## src/rtl/golay24_dec_candidate_sel_pkg.sv

```systemverilog
// Shared Golay(24,12) soft-decoder types and helpers.
package golay24_dec_candidate_sel_pkg;

    localparam int unsigned CW_W     = 24;
    localparam int unsigned LLR_W    = 4;
    localparam int unsigned METRIC_W = LLR_W + 4;

    typedef logic [CW_W-1:0]            dat_t;
    typedef logic signed [LLR_W-1:0]    llr_t;
    typedef logic [METRIC_W-1:0]        metric_t;

    // Magnitude of a w-bit signed LLR held sign-extended in v. The most negative code is
    // clamped to 2^(w-1)-1 so that magnitudes stay symmetric around zero.
    function automatic logic [15:0] abs_clamp(input logic signed [15:0] v, input int unsigned w);
        logic [15:0] lim;
        logic [15:0] m;
        lim = 16'((32'd1 << (w - 1)) - 32'd1);
        m   = v[15] ? unsigned'(-v) : unsigned'(v);
        if (m > lim) begin
            m = lim;
        end
        return m;
    endfunction

endpackage

```

## src/rtl/golay24_dec_metric.sv

```systemverilog
// Masked magnitude sum over 24 bit positions with a single registered output.
module golay24_dec_metric
    import golay24_dec_candidate_sel_pkg::*;
#(
    parameter int unsigned pMAG_W    = 3,
    parameter int unsigned pMETRIC_W = 8
) (
    input  logic                          iclk,
    input  logic                          ireset,
    input  logic                          iclkena,
    input  logic [CW_W-1:0]               imask,
    input  logic [CW_W-1:0][pMAG_W-1:0]   imag,
    output logic [pMETRIC_W-1:0]          ometric
);

    logic [pMETRIC_W-1:0] sum_d;
    logic [pMETRIC_W-1:0] sum_q;

    // Sum the magnitudes of the positions selected by the mask.
    always_comb begin
        sum_d = '0;
        for (int i = 0; i < int'(CW_W); i++) begin
            if (imask[i]) begin
                sum_d = sum_d + pMETRIC_W'(imag[i]);
            end
        end
    end

    // Register the sum.
    always_ff @(posedge iclk or posedge ireset) begin
        if (ireset) begin
            sum_q <= '0;
        end else if (iclkena) begin
            sum_q <= sum_d;
        end
    end

    assign ometric = sum_q;

endmodule

```

## src/rtl/golay24_dec_candidate_sel.sv

```systemverilog
// Chase-decoder back end: scores candidates by correlation discrepancy and reports the best
// codeword of each frame three enabled cycles after its last candidate.
module golay24_dec_candidate_sel
    import golay24_dec_candidate_sel_pkg::*;
#(
    parameter int unsigned pLLR_W    = LLR_W,
    parameter int unsigned pMETRIC_W = pLLR_W + 4
) (
    input  logic                          iclk,
    input  logic                          ireset,
    input  logic                          iclkena,
    input  logic                          isop,
    input  logic                          ival,
    input  logic                          ieop,
    input  dat_t                          icw,
    input  logic                          idec_fail,
    input  logic [CW_W-1:0][pLLR_W-1:0]   illr,
    output logic                          oval,
    output dat_t                          odat,
    output logic [pMETRIC_W-1:0]          ometric,
    output logic [4:0]                    oerr,
    output logic                          ofail
);

    localparam int unsigned MAG_W = pLLR_W - 1;
    typedef logic [CW_W-1:0][MAG_W-1:0] mag_vec_t;

    // Frame capture
    dat_t                 hd_in, hd_cur, hd_d, hd_q;
    mag_vec_t             mag_in, mag_cur, mag_d, mag_q;
    logic                 in_frame_d, in_frame_q;
    logic                 take_sop, accept;
    // S1
    logic                 s1_val_d, s1_sop_d, s1_eop_d, s1_fail_d;
    logic                 s1_val_q, s1_sop_q, s1_eop_q, s1_fail_q;
    dat_t                 s1_diff_d, s1_cw_d, s1_hd_d, s1_diff_q, s1_cw_q, s1_hd_q;
    mag_vec_t             s1_mag_d, s1_mag_q;
    // S2
    logic                 s2_val_q, s2_sop_q, s2_eop_q, s2_fail_q;
    dat_t                 s2_cw_q, s2_hd_q;
    logic [pMETRIC_W-1:0] s2_metric;
    // S3: best register and end-of-frame tag
    dat_t                 best_cw_d, best_cw_q;
    logic [pMETRIC_W-1:0] best_metric_d, best_metric_q;
    logic                 best_valid_d, best_valid_q;
    logic                 s3_eop_d, s3_eop_q;
    dat_t                 s3_hd_d, s3_hd_q;
    // Output register
    logic                 oval_d, oval_q, ofail_d, ofail_q;
    dat_t                 odat_d, odat_q;
    logic [pMETRIC_W-1:0] ometric_d, ometric_q;
    logic [4:0]           oerr_d, oerr_q;

    // Hard decision and clamped magnitude of the incoming LLRs; the sop beat uses them directly.
    always_comb begin
        for (int i = 0; i < int'(CW_W); i++) begin
            hd_in[i]  = illr[i][pLLR_W-1];
            mag_in[i] = MAG_W'(abs_clamp(16'($signed(illr[i])), pLLR_W));
        end
        take_sop   = ival & isop;
        accept     = ival & (isop | in_frame_q);
        hd_cur     = take_sop ? hd_in : hd_q;
        mag_cur    = take_sop ? mag_in : mag_q;
        hd_d       = hd_cur;
        mag_d      = mag_cur;
        in_frame_d = in_frame_q;
        if (take_sop) begin
            in_frame_d = ~ieop;
        end else if (ival & ieop) begin
            in_frame_d = 1'b0;
        end
        s1_val_d  = accept;
        s1_sop_d  = take_sop;
        s1_eop_d  = accept & ieop;
        s1_fail_d = idec_fail;
        s1_diff_d = icw ^ hd_cur;
        s1_cw_d   = icw;
        s1_hd_d   = hd_cur;
        s1_mag_d  = mag_cur;
    end

    golay24_dec_metric #(
        .pMAG_W    (MAG_W),
        .pMETRIC_W (pMETRIC_W)
    ) u_metric (
        .iclk    (iclk),
        .ireset  (ireset),
        .iclkena (iclkena),
        .imask   (s1_diff_q),
        .imag    (s1_mag_q),
        .ometric (s2_metric)
    );

    // Compare against best; an sop candidate starts a fresh frame regardless of the old best.
    always_comb begin
        best_cw_d     = best_cw_q;
        best_metric_d = best_metric_q;
        best_valid_d  = best_valid_q;
        if (s2_val_q & s2_sop_q) begin
            best_valid_d = 1'b0;
        end
        if (s2_val_q & ~s2_fail_q &
            (s2_sop_q | ~best_valid_q | (s2_metric < best_metric_q))) begin
            best_cw_d     = s2_cw_q;
            best_metric_d = s2_metric;
            best_valid_d  = 1'b1;
        end
        s3_eop_d = s2_val_q & s2_eop_q;
        s3_hd_d  = s2_hd_q;
    end

    // Form the frame result from the settled best register; hold it between pulses.
    always_comb begin
        oval_d    = s3_eop_q;
        odat_d    = odat_q;
        ometric_d = ometric_q;
        oerr_d    = oerr_q;
        ofail_d   = ofail_q;
        if (s3_eop_q) begin
            odat_d    = best_valid_q ? best_cw_q : s3_hd_q;
            ometric_d = best_valid_q ? best_metric_q : '0;
            ofail_d   = ~best_valid_q;
            oerr_d    = 5'($countones(odat_d ^ s3_hd_q));
        end
    end

    // All pipeline state advances only on enabled edges.
    always_ff @(posedge iclk or posedge ireset) begin
        if (ireset) begin
            hd_q          <= '0;
            mag_q         <= '0;
            in_frame_q    <= 1'b0;
            s1_val_q      <= 1'b0;
            s1_sop_q      <= 1'b0;
            s1_eop_q      <= 1'b0;
            s1_fail_q     <= 1'b0;
            s1_diff_q     <= '0;
            s1_cw_q       <= '0;
            s1_hd_q       <= '0;
            s1_mag_q      <= '0;
            s2_val_q      <= 1'b0;
            s2_sop_q      <= 1'b0;
            s2_eop_q      <= 1'b0;
            s2_fail_q     <= 1'b0;
            s2_cw_q       <= '0;
            s2_hd_q       <= '0;
            best_cw_q     <= '0;
            best_metric_q <= '0;
            best_valid_q  <= 1'b0;
            s3_eop_q      <= 1'b0;
            s3_hd_q       <= '0;
            oval_q        <= 1'b0;
            odat_q        <= '0;
            ometric_q     <= '0;
            oerr_q        <= '0;
            ofail_q       <= 1'b0;
        end else if (iclkena) begin
            hd_q          <= hd_d;
            mag_q         <= mag_d;
            in_frame_q    <= in_frame_d;
            s1_val_q      <= s1_val_d;
            s1_sop_q      <= s1_sop_d;
            s1_eop_q      <= s1_eop_d;
            s1_fail_q     <= s1_fail_d;
            s1_diff_q     <= s1_diff_d;
            s1_cw_q       <= s1_cw_d;
            s1_hd_q       <= s1_hd_d;
            s1_mag_q      <= s1_mag_d;
            s2_val_q      <= s1_val_q;
            s2_sop_q      <= s1_sop_q;
            s2_eop_q      <= s1_eop_q;
            s2_fail_q     <= s1_fail_q;
            s2_cw_q       <= s1_cw_q;
            s2_hd_q       <= s1_hd_q;
            best_cw_q     <= best_cw_d;
            best_metric_q <= best_metric_d;
            best_valid_q  <= best_valid_d;
            s3_eop_q      <= s3_eop_d;
            s3_hd_q       <= s3_hd_d;
            oval_q        <= oval_d;
            odat_q        <= odat_d;
            ometric_q     <= ometric_d;
            oerr_q        <= oerr_d;
            ofail_q       <= ofail_d;
        end
    end

    assign oval    = oval_q;
    assign odat    = odat_q;
    assign ometric = ometric_q;
    assign oerr    = oerr_q;
    assign ofail   = ofail_q;

endmodule
```

## config.mk

```make
export PLATFORM = asap7
export DESIGN_NAME = golay24_dec_candidate_sel
export DESIGN_NICKNAME = d
export VERILOG_FILES = /design/src/rtl/golay24_dec_candidate_sel_pkg.sv /design/src/rtl/golay24_dec_metric.sv /design/src/rtl/golay24_dec_candidate_sel.sv
export SDC_FILE = /design/constraint.sdc
export NUM_CORES = 1
export LEC_CHECK = 0
export BUFFER_PORTS_ARGS = -buffer_cell BUFx4_ASAP7_75t_R
export CAP_MARGIN = 30
export CORE_MARGIN = 0.75
export CORE_UTILIZATION = 55
export CORNER = BC
export CTS_BUF_LIST = BUFx8_ASAP7_75t_R BUFx16f_ASAP7_75t_R
export DETAILED_ROUTE_END_ITERATION = 12
export GPL_ROUTABILITY_DRIVEN = 0
export PLACE_DENSITY_LB_ADDON = 0.08
export RECOVER_POWER = 50
export SLEW_MARGIN = 5
export SYNTH_ARGS = -nofsm -noshare
export SYNTH_HDL_FRONTEND = slang
export SYNTH_SLANG_ARGS = --single-unit
```

## constraint.sdc

```tcl
# times in ps, capacitances in fF
create_clock -name iclk -period 1960 [get_ports iclk]
set_clock_uncertainty 10 [all_clocks]
set_input_delay 196 -clock iclk [delete_from_list [all_inputs] [get_ports iclk]]
set_output_delay 196 -clock iclk [all_outputs]
set_load 10 [all_outputs]
```

Yosys cells after proc, flatten, opt, wreduce, memory -nomap -nowiden. Index checks and enable logic that the tools add are counted.

Add/sub/neg operators: 70. $lt $le $gt $ge: 25. Reduce and logical (&&, ||, !) cells: 7. Muxes and demuxes: 80. Bitwise operators: 16.

Operators with widths (number): $gt A16 B3 Y1 const B (24); $mux W16 (24); $neg A4 Y16 (24); $mux W8 (24); $add A8 B3 Y8 (22); $mux W3 (25); $mux W72 (1); $mux W24 (2); $xor A24 B24 Y24 (2); $add A1 B1 Y2 (12); $add A2 B2 Y3 (6); $add A3 B3 Y4 (4); $reduce_and A2 Y1 (5); $and A1 B1 Y1 (8); $lt A8 B8 Y1 (1); $add A4 B4 Y5 (1); $add A5 B4 Y5 (1); $mux W1 (4); $reduce_bool A2 Y1 (2); $not A1 Y1 (3); $or A1 B1 Y1 (3).

Word-level logic and storage cells: 247. Input port bits: 127. Bits in registers: 306. Output and inout bits: 39.

Logic depth before layout (Yosys ltp). Gate-level depths: netlist (run 1).

Word-level depth: 47. Mapped depth: 74. Depth with buffers taken out: 73.

By module. A second synthesis (run 1) with hierarchy kept.

Cell total of the unflattened synthesis: 2152. Area total of the unflattened synthesis: 291.469 um^2.

Modules (own cells, without submodules): golay24_dec_candidate_sel (sequential area each 112.966 um^2, times used 1, area an instance 224.197 um^2, cells each 1566); golay24_dec_metric (sequential area each 3.033 um^2, times used 1, area an instance 67.272 um^2, cells each 586).

Worst setup path before layout (run 1). Ideal clock, no wire load.

Kind: reg2reg. Start point: register s1_diff_q[0]. End point: register u_metric.sum_q[7] (netlist: u_metric.ometric[7]). Clock period less this slack: 1782.7 ps. Path slack: 177.3 ps. Setup time: 15.4 ps. Cell stages (with the launch flop): 75. Path buffers: 1. Data required time: 1934.6 ps. Arrival: 1757.2 ps. Cell sequence: DFFASRHQNx1 > BUFx6f > OR3x1 > INVx1 > FAx1 > AO21x1 > FAx1 > AND2x2 > OR2x2 > FAx1 > NAND2x1 > OA31x2 > FAx1 > NAND2x1 > OA21x2 > FAx1 > NOR2x1 > NOR2x1 > [... 39 more ...] > OA21x2 > INVx1 > FAx1 > NAND2x1 > OA21x2 > FAx1 > NOR2x1 > AO21x1 > FAx1 > FAx1 > NOR2x1 > AO21x1 > FAx1 > AND2x2 > MAJx2 > AND3x1 > NAND2x1 > AOI22x1.

Word-level cells in the longest chain between the ends: 47.

Ends and longest elaborated chain: start: declaration (line golay24_dec_candidate_sel.sv:36) `dat_t s1_diff_d, s1_cw_d, s1_hd_d, s1_diff_q, s1_cw_q, s1_hd_q;`; start signal: assignment (line golay24_dec_candidate_sel.sv:165) `s1_diff_q <= s1_diff_d;`; $mux W3 * (line golay24_dec_metric.sv:23) `if (imask[i]) begin`; $add A3 B3 Y4 (line golay24_dec_metric.sv:24) `sum_d = sum_d + pMETRIC_W'(imag[i]);`; $mux W8 * (line golay24_dec_metric.sv:23); $add A8 B3 Y8 (line golay24_dec_metric.sv:24); $mux W8 * (line golay24_dec_metric.sv:23); $add A8 B3 Y8 (line golay24_dec_metric.sv:24); $mux W8 * (line golay24_dec_metric.sv:23); $add A8 B3 Y8 (line golay24_dec_metric.sv:24); [... 31 more ...]; $add A8 B3 Y8 (line golay24_dec_metric.sv:24); $mux W8 * (line golay24_dec_metric.sv:23); $add A8 B3 Y8 (line golay24_dec_metric.sv:24); $mux W8 * (line golay24_dec_metric.sv:23); $add A8 B3 Y8 (line golay24_dec_metric.sv:24); $mux W8 * (line golay24_dec_metric.sv:23); $add A8 B3 Y8 (line golay24_dec_metric.sv:24); $mux W8 * (line golay24_dec_metric.sv:23); end signal: assignment (line golay24_dec_metric.sv:34) `sum_q <= sum_d;`; end: declaration (line golay24_dec_metric.sv:17) `logic [pMETRIC_W-1:0] sum_q;`.

Mark *: on every way between the ends. The rest lies on a longest branch, timed or not. A chain may end at the register's enable or synchronous reset.

Final worst setup path (run 1).
Start point: register s1_diff_q[0]. End point: register u_metric.sum_q[6] (netlist: u_metric.ometric[6]).

Same word-level chain as after synthesis.

==> results of run 1 <==
worst paths after layout:
kind / to / slack [ps] / cells after the start
worst max-delay path: u_metric.ometric[6] / 81 / 73
worst min-delay path: s2_cw_q[10] / 28 / 1
worst max register to register: u_metric.ometric[6] / 81 / 73
worst min register to register: s2_cw_q[10] / 28 / 1
max in group asynchronous: s3_hd_q[5] / 1346 / 4
min in group asynchronous: ometric[3] / 179 / 2
stage by stage:
| step | setup slack, ps | hold WS [ps] |
|---|---|---|
| after global placement | 72.9 | 27.9 |
| after detailed placement | 19.3 | 28.1 |
| after CTS | 6.35 | 28.3 |
| after global routing | 0.896 | 29.3 |
| final | 81.0 | 28.0 |
| after floorplan | 177 | 26.6 |
area by class of cell:
type                    instances  area (um2)  share of cell area
tie cells                     306        13.4              0.0415
multi-input cells            1367         149               0.461
repair buffers                185        18.7              0.0581
well taps                     168        4.90              0.0152
flip-flops and latches        306         116               0.360
inverters                     327        14.3              0.0444
clock buffers                  18        5.19              0.0161
clock inverters                11        1.08             0.00335
flip-flops by register name, summed over array words and instances, names as in the netlist, 5 cells and up:
register and count:
best_cw_q 24, best_metric_q 8, s2_hd_q 24, s1_hd_q 24
s1_mag_q 72, s2_cw_q 24, odat 24, s1_diff_q 24
s1_cw_q 24, oerr 5, u_metric.ometric 8, ometric 8
s3_hd_q 24
cell usage in the layout (no fill, tap or decap), types with 3 or more instances in the layout:
cell	n
INVx1	326
MAJx2	24
OA21x2	158
OA31x2	4
FAx1	54
BUFx8	4
XOR2x2	47
INVx2	5
AO32x1	3
AOI21x1	62
AND4x1	16
XOR2x1	3
NOR2x1	122
DFFASRHQNx1	306
OAI21x1	19
BUFx2	15
INVx3	4
BUFx4	154
AND3x1	83
TIEHIx1	306
OR3x1	56
BUFx16f	16
NAND2x1	143
OR2x2	43
AO21x1	177
XNOR2x2	73
AND2x2	82
XNOR2x1	23
OR4x1	43
BUFx3	13
OA211x2	103
AND5x1	5
worst register-to-register path, delay by kind of cell, from the launching register on:
family	cells	stage delay (ps)
XOR/XNOR	1	18
AND/OR/NAND/NOR	24	348
buffers and inverters	2	32
adder cells (fa/ha/maj)	25	982
flip-flops	1	48
AO/OA/AOI/OAI	21	426
metal layers:
metal | wire length, um | up-vias
M7 | 0 | -
M6 | 0 | 0
M5 | 143 | 2
M4 | 463 | 133
M3 | 2550 | 947
M2 | 2120 | 10900
M1 | - | 7221
cells by family (layout without fill, tap and decap cells):
kind of cell | after synthesis | count (layout)
AOI/OAI and AO/OA | 539 | 539
xor gates and xnor gates | 146 | 146
adders and majority gates | 78 | 78
buffers and inverters | 429 | 541
DFF | 306 | 306
other | 1 | 306
and+or+nand+nor | 604 | 604
timing repair:
action	4_1_cts	5_1_grt
setup buffers	0	9
setup endpoints to repair	0	7
endpoints found under the hold margin	0	0
==> qor.csv, run 1 <==
metric,value,unit
min_period,1879,ps
status,"complete, but fails checks",
finalHoldViolCount,0,
place_area,315,um2
worstSkewPairLatency,66,ps
placed_cells,2649,
dieWidth,24.3,um
grt_pass1_wl,8510,um
initial_utilization,0.555,
area_growth,12.4,%
yosysTopAreaCellShare,0.405,
avgSynthCellArea,0.136,um2
rows,84,
path_buf_inv,2,
routed_via_density,7.16,
grt_max_degree,119,
synthMostInstantiatedCell,INVx1,
gr-max-usage-layer,M2,
ys_warn_count,1,
yosys.area.top_type,DFFASRHQNx1,
synth_xor_area_frac,0.0830,
wirelength,5280,um
cts.sinks,306,
hold_buffers,0,
ant_nets,0,
fp.dieH,24.3,um
seq_area_frac_synth,0.405,
cts_resized,0,
cpMostUsedCell,FAx1,
cp.arrival,1921,ps
endpoint_kind,register,
synth_adder_area_share,0.0494,
crit_start,s1_diff_q[0],
wl_per_cell,1.96,um
synth-simple-area-share,0.190,
hp-class,reg -> reg,
drive_gt1_frac,0.300,
ys.flop_type,DFFASRHQNx1,
io_buffers,165,
num_antenna_cells,0,
utilization,0.624,
drtPass1Iterations,5,
syn_inst,2103,
syn-cell-area,287,um2
crit_family,adder cells,
fin_crit_sh,0.959,
synth.distinct_cells,45,
ys_seq_elements,306,
synth_commonest_cells,"INVx1 (326), DFFASRHQNx1 (306), AO21x1 (177)",
overflow,0,
num_vias,19200,
required,2002,ps
coreArea,517,um2
grt_pass1_vias,17400,
critical_path_class,reg -> reg,
io_pins,166,
maxCapViolations,4,
final_nets,2691,
clockBufferDepth,3,
grt_setup_unrepaired,no,
cts_buffers,17,
slew_headroom,-0.220,
setup_tns,0,ps
final_cells,2688,
dieArea,592,um2
setup_viol,0,
hp-start,s2_cw_q[10],
clock.fmax,0.532,GHz
finalInstanceArea,322,um2
cts_tree,done,
fillers,2813,
clk_pin_slew,15,ps
synth_comb_area_leader,compound AO/OA/AOI/OAI gates,
reg2reg_from,s1_diff_q[0],
grt_use_m4,0.0165,
m2_usage,0.280,
crit_path_max_incr_delay,48,ps
slowest_stage,DFFASRHQNx1,
slew_viol_final,262,
dp_hpwl,3970,um
drc,0,
grt_use_m3,0.214,
cts_root_buf,BUFx8,
drtIter0Drc,431,
violations,"max-capacitance violations, max-slew violations",
grt_usage,0.108,
netlist_top_cells_area,"DFFASRHQNx1 (40%), OA21x2 (5.6%), AO21x1 (5.4%)",
crit_fanout,4,
worstMarginPinSlew,390,ps
synth-compound-area-share,0.197,
async_flop_share,1.00,
cts_max_level,1,
start_kind,register,
Power of run 1 is left out: the tool's default activity adds up to more than one toggle a clock period on the data nets, which glitch-free logic cannot reach.
==> inputs of run 2 (changes only) <==
--- a/config.mk
+++ b/config.mk
@@ -14,7 +14,7 @@
 export DETAILED_ROUTE_END_ITERATION = 12
 export GPL_ROUTABILITY_DRIVEN = 0
 export PLACE_DENSITY_LB_ADDON = 0.08
-export RECOVER_POWER = 50
+export RECOVER_POWER = 100
 export SLEW_MARGIN = 5
 export SYNTH_ARGS = -nofsm -noshare
 export SYNTH_HDL_FRONTEND = slang
==> constraint.sdc (replaced) <==
# times in ps, capacitances in fF
create_clock -name iclk -period 1552 [get_ports iclk]
set_clock_uncertainty 10 [all_clocks]
set_input_delay 155.2 -clock iclk [delete_from_list [all_inputs] [get_ports iclk]]
set_output_delay 155.2 -clock iclk [all_outputs]
set_load 10 [all_outputs]
==> run 2 against run 1 <==
Compared with the run above: the flow finishes with violations (max-capacitance violations, max-slew violations, negative setup slack); die area is the same; via count grew 0.51%; global-route usage grew 0.22 points; count of clock-buffer cells in the layout shrank 1; critical path depth is the same; wire length grew 1.7%; critical endpoint is now u_metric.ometric[7].
==> qor.csv, run 2 (same netlist as run 1, synthesis figures left out) <==
metric,value,unit
crit_family,adder cells,
critical_path_class,reg -> reg,
whs,27.8,ps
rr_endpoint,u_metric.ometric[7],
drtIter0Drc,547,
cts_buffers,17,
slew_headroom,-0.918,
worstSkewPairLatency,68,ps
hold_buffers,0,
worstMarginPinSlew,614,ps
rows,84,
finalHoldViolCount,0,
r2r_setup_slack,-236,ps
slew_viol_final,183,
setup_viol,7,
grt_usage,0.110,
dieWidth,24.3,um
final_nets,2753,
cts_max_level,1,
m3_length,2620,um
layout_commonest_cell,INVx1,
largest_reg_flops,72,
grt_pass1_wl,8660,um
grt_setup_unrepaired,yes,
dp_hpwl,4100,um
ant_nets,0,
maxCapViolations,2,
dieArea,592,um2
m2_length,2120,um
cp.depth,73,
grt_max_degree,123,
wl_m4,479,um
regMostFlops,s1_mag_q,
wirelength,5370,um
clockBufferDepth,3,
path_buf_inv,2,
clk_pin_slew,14,ps
r2r.worst_path.cells,73,
crit_fanout,3,
crit_end,u_metric.ometric[7],
required,1589,ps
wl_per_cell,1.95,um
cts_tree,done,
routed_via_density,7.03,
reg2reg_from,s1_diff_q[0],
violations,"max-capacitance violations, max-slew violations, negative setup slack",
min_period,1788,ps
cts_root_buf,BUFx8,
drive_gt1_frac,0.319,
drtPass1Iterations,4,
area_growth,14.0,%
endpoint_kind,register,
cts.sinks,306,
crit_start,s1_diff_q[0],
io_buffers,165,
setup_tns,-1526,ps
drc,0,
cp.arrival,1825,ps
initial_utilization,0.555,
fin_crit_sh,1.15,
crit_path_max_incr_delay,49,ps
fillers,2921,
io_pins,166,
cpMostUsedCell,FAx1,
slowest_stage,DFFASRHQNx1,
overflow,0,
fp.dieH,24.3,um
coreArea,517,um2
clock.fmax,0.559,GHz
grt_pass1_vias,17800,
cts_resized,0,
fin_ws,-236,ps
hp-class,reg -> reg,
layout_common_cells,"INVx1 (326), DFFASRHQNx1 (306), TIEHIx1 (306)",
start_kind,register,
num_vias,19300,
status,"complete, but fails checks",
num_antenna_cells,0,
[run 2: cell count changes in the layout (fill, tap and decap cells not counted), moves of 5 or more]
cell	previous run	this run
AO21x2	1	6
BUFx4	154	126
BUFx2	15	52
AO21x1	177	172
BUFx3	13	68
[run 2: layout make-up]
class	instances	area [um2]	area share
Clock buffer	17	5.02	0.0153
Clock inverter	11	1.50	0.00459
Inverter	327	14.4	0.0439
Multi-Input combinational cell	1367	149	0.455
Sequential cell	306	116	0.355
Tap cell	168	4.90	0.0150
Tie cell	306	13.4	0.0410
Timing Repair Buffer	247	22.9	0.0701
[run 2: per-stage QoR]
stage / setup slack [ps] / util / cell area, um2 / cells
global placement: -217 / 0.618 / 319 / 2697
detailed placement: -269 / 0.621 / 321 / 2702
finish: -236 / 0.632 / 327 / 2749
floorplan: -184 / - / 300 / 2408
CTS: -232 / 0.635 / 328 / 2740
global route: -310 / 0.632 / 327 / 2749
[run 2: worst min path at each step]
stage                     cells after the start     endpoint         from
after global routing                          1  s2_cw_q[23]  s2_cw_q[23]
after floorplan                               1  s2_cw_q[10]  s2_cw_q[10]
after global placement                        1  s2_cw_q[13]  s2_cw_q[13]
final                                         1  s2_cw_q[13]  s2_cw_q[13]
after CTS                                     1  s2_cw_q[13]  s2_cw_q[13]
after detailed placement                      1  s2_cw_q[13]  s2_cw_q[13]
[run 2: what timing repair did]
action | CTS | global route
setup buffers | 10 | 9
pin swaps | 27 | 2
gates cloned | 0 | 0
endpoints found under the setup margin | 7 | 7
[run 2: worst reg2reg max path, delay by kind of cell, from the launching register on]
| kind | cells | stage delay [ps] |
|---|---|---|
| adders and majority gates | 25 | 919 |
| DFF | 1 | 49 |
| and+or+nand+nor | 25 | 365 |
| buffers and inverters | 2 | 18 |
| AOI/OAI and AO/OA | 21 | 408 |
[run 2: metal layers]
layer,GRT usage,up-vias,share of wire
M1,-,7346,-
M2,0.281,10900,0.39
M3,0.221,990,0.49
M4,0.0165,135,0.089
M5,0.0204,0,0.028
M6,0,0,0
M7,0,-,0
Power of run 2 is left out for the same reason.
==> inputs of run 3 (changes only) <==
--- a/config.mk
+++ b/config.mk
@@ -8,7 +8,7 @@
 export BUFFER_PORTS_ARGS = -buffer_cell BUFx4_ASAP7_75t_R
 export CAP_MARGIN = 30
 export CORE_MARGIN = 0.75
-export CORE_UTILIZATION = 55
+export CORE_UTILIZATION = 40
 export CORNER = BC
 export CTS_BUF_LIST = BUFx8_ASAP7_75t_R BUFx16f_ASAP7_75t_R
 export DETAILED_ROUTE_END_ITERATION = 12
==> run 3 against run 2 <==
Compared with the run above: the flow still finishes with violations (max-capacitance violations, max-slew violations, negative setup slack); wire length increased by 9.3%; non-clock buffer count increased by 8; final area increased by 1.2%; critical path type unchanged; largest cell class unchanged.
==> qor.csv, run 3 (same netlist as run 1, synthesis figures left out) <==
metric,value,unit
slowest_stage,DFFASRHQNx1,
final_nets,2762,
path_buf_inv,4,
whs,28.1,ps
overflow,0,
layout_commonest_cell,INVx1,
initial_utilization,0.405,
finalHoldViolCount,0,
fillers,3832,
grt_usage,0.0877,
drtPass1Iterations,4,
cts_root_buf,BUFx8,
finalInstanceArea,331,um2
rr_endpoint,u_metric.ometric[6],
ant_nets,0,
grt_setup_unrepaired,yes,
fp.dieH,28.3,um
cts_max_level,1,
place_area,323,um2
cpMostUsedCell,FAx1,
dp_hpwl,4410,um
io_buffers,165,
routed_via_density,6.88,
clk_pin_slew,22,ps
dieWidth,28.3,um
crit_fanout,3,
cp.arrival,1831,ps
layout_common_cells,"INVx1 (326), DFFASRHQNx1 (306), TIEHIx1 (306)",
grt_max_degree,121,
crit_path_max_incr_delay,48,ps
r2r_setup_slack,-239,ps
largest_reg_flops,72,
coreArea,707,um2
crit_family,adder cells,
fin_crit_sh,1.15,
wl_m4,352,um
rows,98,
grt_pass1_wl,9210,um
placed_cells,2782,
final_cells,2839,
required,1591,ps
m2_length,2520,um
cts_tree,done,
cts_buffers,18,
worstMarginPinSlew,397,ps
drc,0,
wirelength,5870,um
worstSkewPairLatency,70,ps
num_antenna_cells,0,
status,"complete, but fails checks",
r2r.worst_path.cells,75,
hp-class,reg -> reg,
maxCapViolations,2,
drive_gt1_frac,0.323,
slew_viol_final,206,
regMostFlops,s1_mag_q,
endpoint_kind,register,
crit_start,s1_diff_q[0],
io_pins,166,
violations,"max-capacitance violations, max-slew violations, negative setup slack",
num_vias,19500,
hp-start,ometric[6],
min_period,1791,ps
fin_ws,-239,ps
dieArea,799,um2
reg2reg_from,s1_diff_q[0],
cts.sinks,306,
clock.fmax,0.558,GHz
start_kind,register,
critical_path_class,reg -> reg,
min_to,ometric[6],
drtIter0Drc,459,
clockBufferDepth,3,
wl_per_cell,2.07,um
slew_headroom,-0.240,
grt_pass1_vias,17800,
area_growth,15.3,%
holdPathStages,1,
m3_length,2800,um
setup_viol,7,
-- run 3: layer usage --
metal / up-vias / GRT usage
M5: 2 / 0.0194
M3: 726 / 0.173
M2: 11300 / 0.225
M7: - / 0
M6: 0 / 0
M1: 7372 / -
M4: 154 / 0.0140
-- run 3: worst max-delay path by stage --
stage               slack (ps)                   to  cells past startpoint
finish                    -239  u_metric.ometric[6]                     75
global route              -313  u_metric.ometric[5]                     75
CTS                       -238  u_metric.ometric[7]                     74
detailed placement        -266  u_metric.ometric[7]                     73
global placement          -220  u_metric.ometric[7]                     73
floorplan                 -184  u_metric.ometric[7]                     74
-- run 3: cell type report --
class,instances,area [um2],share of cell area
repair buffers,255,23.5,0.0710
clock buffers,22,6.18,0.0187
clock inverters,10,1.25,0.00379
multi-input cells,1367,149,0.450
inverters,327,14.3,0.0433
well taps,246,7.17,0.0217
tie cells,306,13.4,0.0405
flip-flops and latches,306,116,0.351
-- run 3: worst register-to-register path: cells and delay by family, from the launching register on --
kind	cells	stage delay, ps
adders and majority gates	25	904
AOI/OAI and AO/OA	21	401
and+or+nand+nor	24	340
buffers and inverters	4	54
DFF	1	48
xor gates and xnor gates	1	15
-- run 3: stage by stage --
step	setup TNS, ps	utilization	worst slack, ps
after floorplan	-1168	-	-184
after global placement	-1418	0.456	-220
after detailed placement	-1754	0.457	-266
after CTS	-1536	0.469	-238
after global routing	-2074	0.468	-313
final	-1560	0.468	-239
-- run 3: what timing repair did --
action | CTS | global route
setup endpoints to repair | 7 | 7
resized for setup | 0 | 1
setup buffers | 13 | 11
pin swaps | 27 | 2
endpoints found under the hold margin | 0 | 0
hold buffers | 0 | 0
Power of run 3 is left out for the same reason.
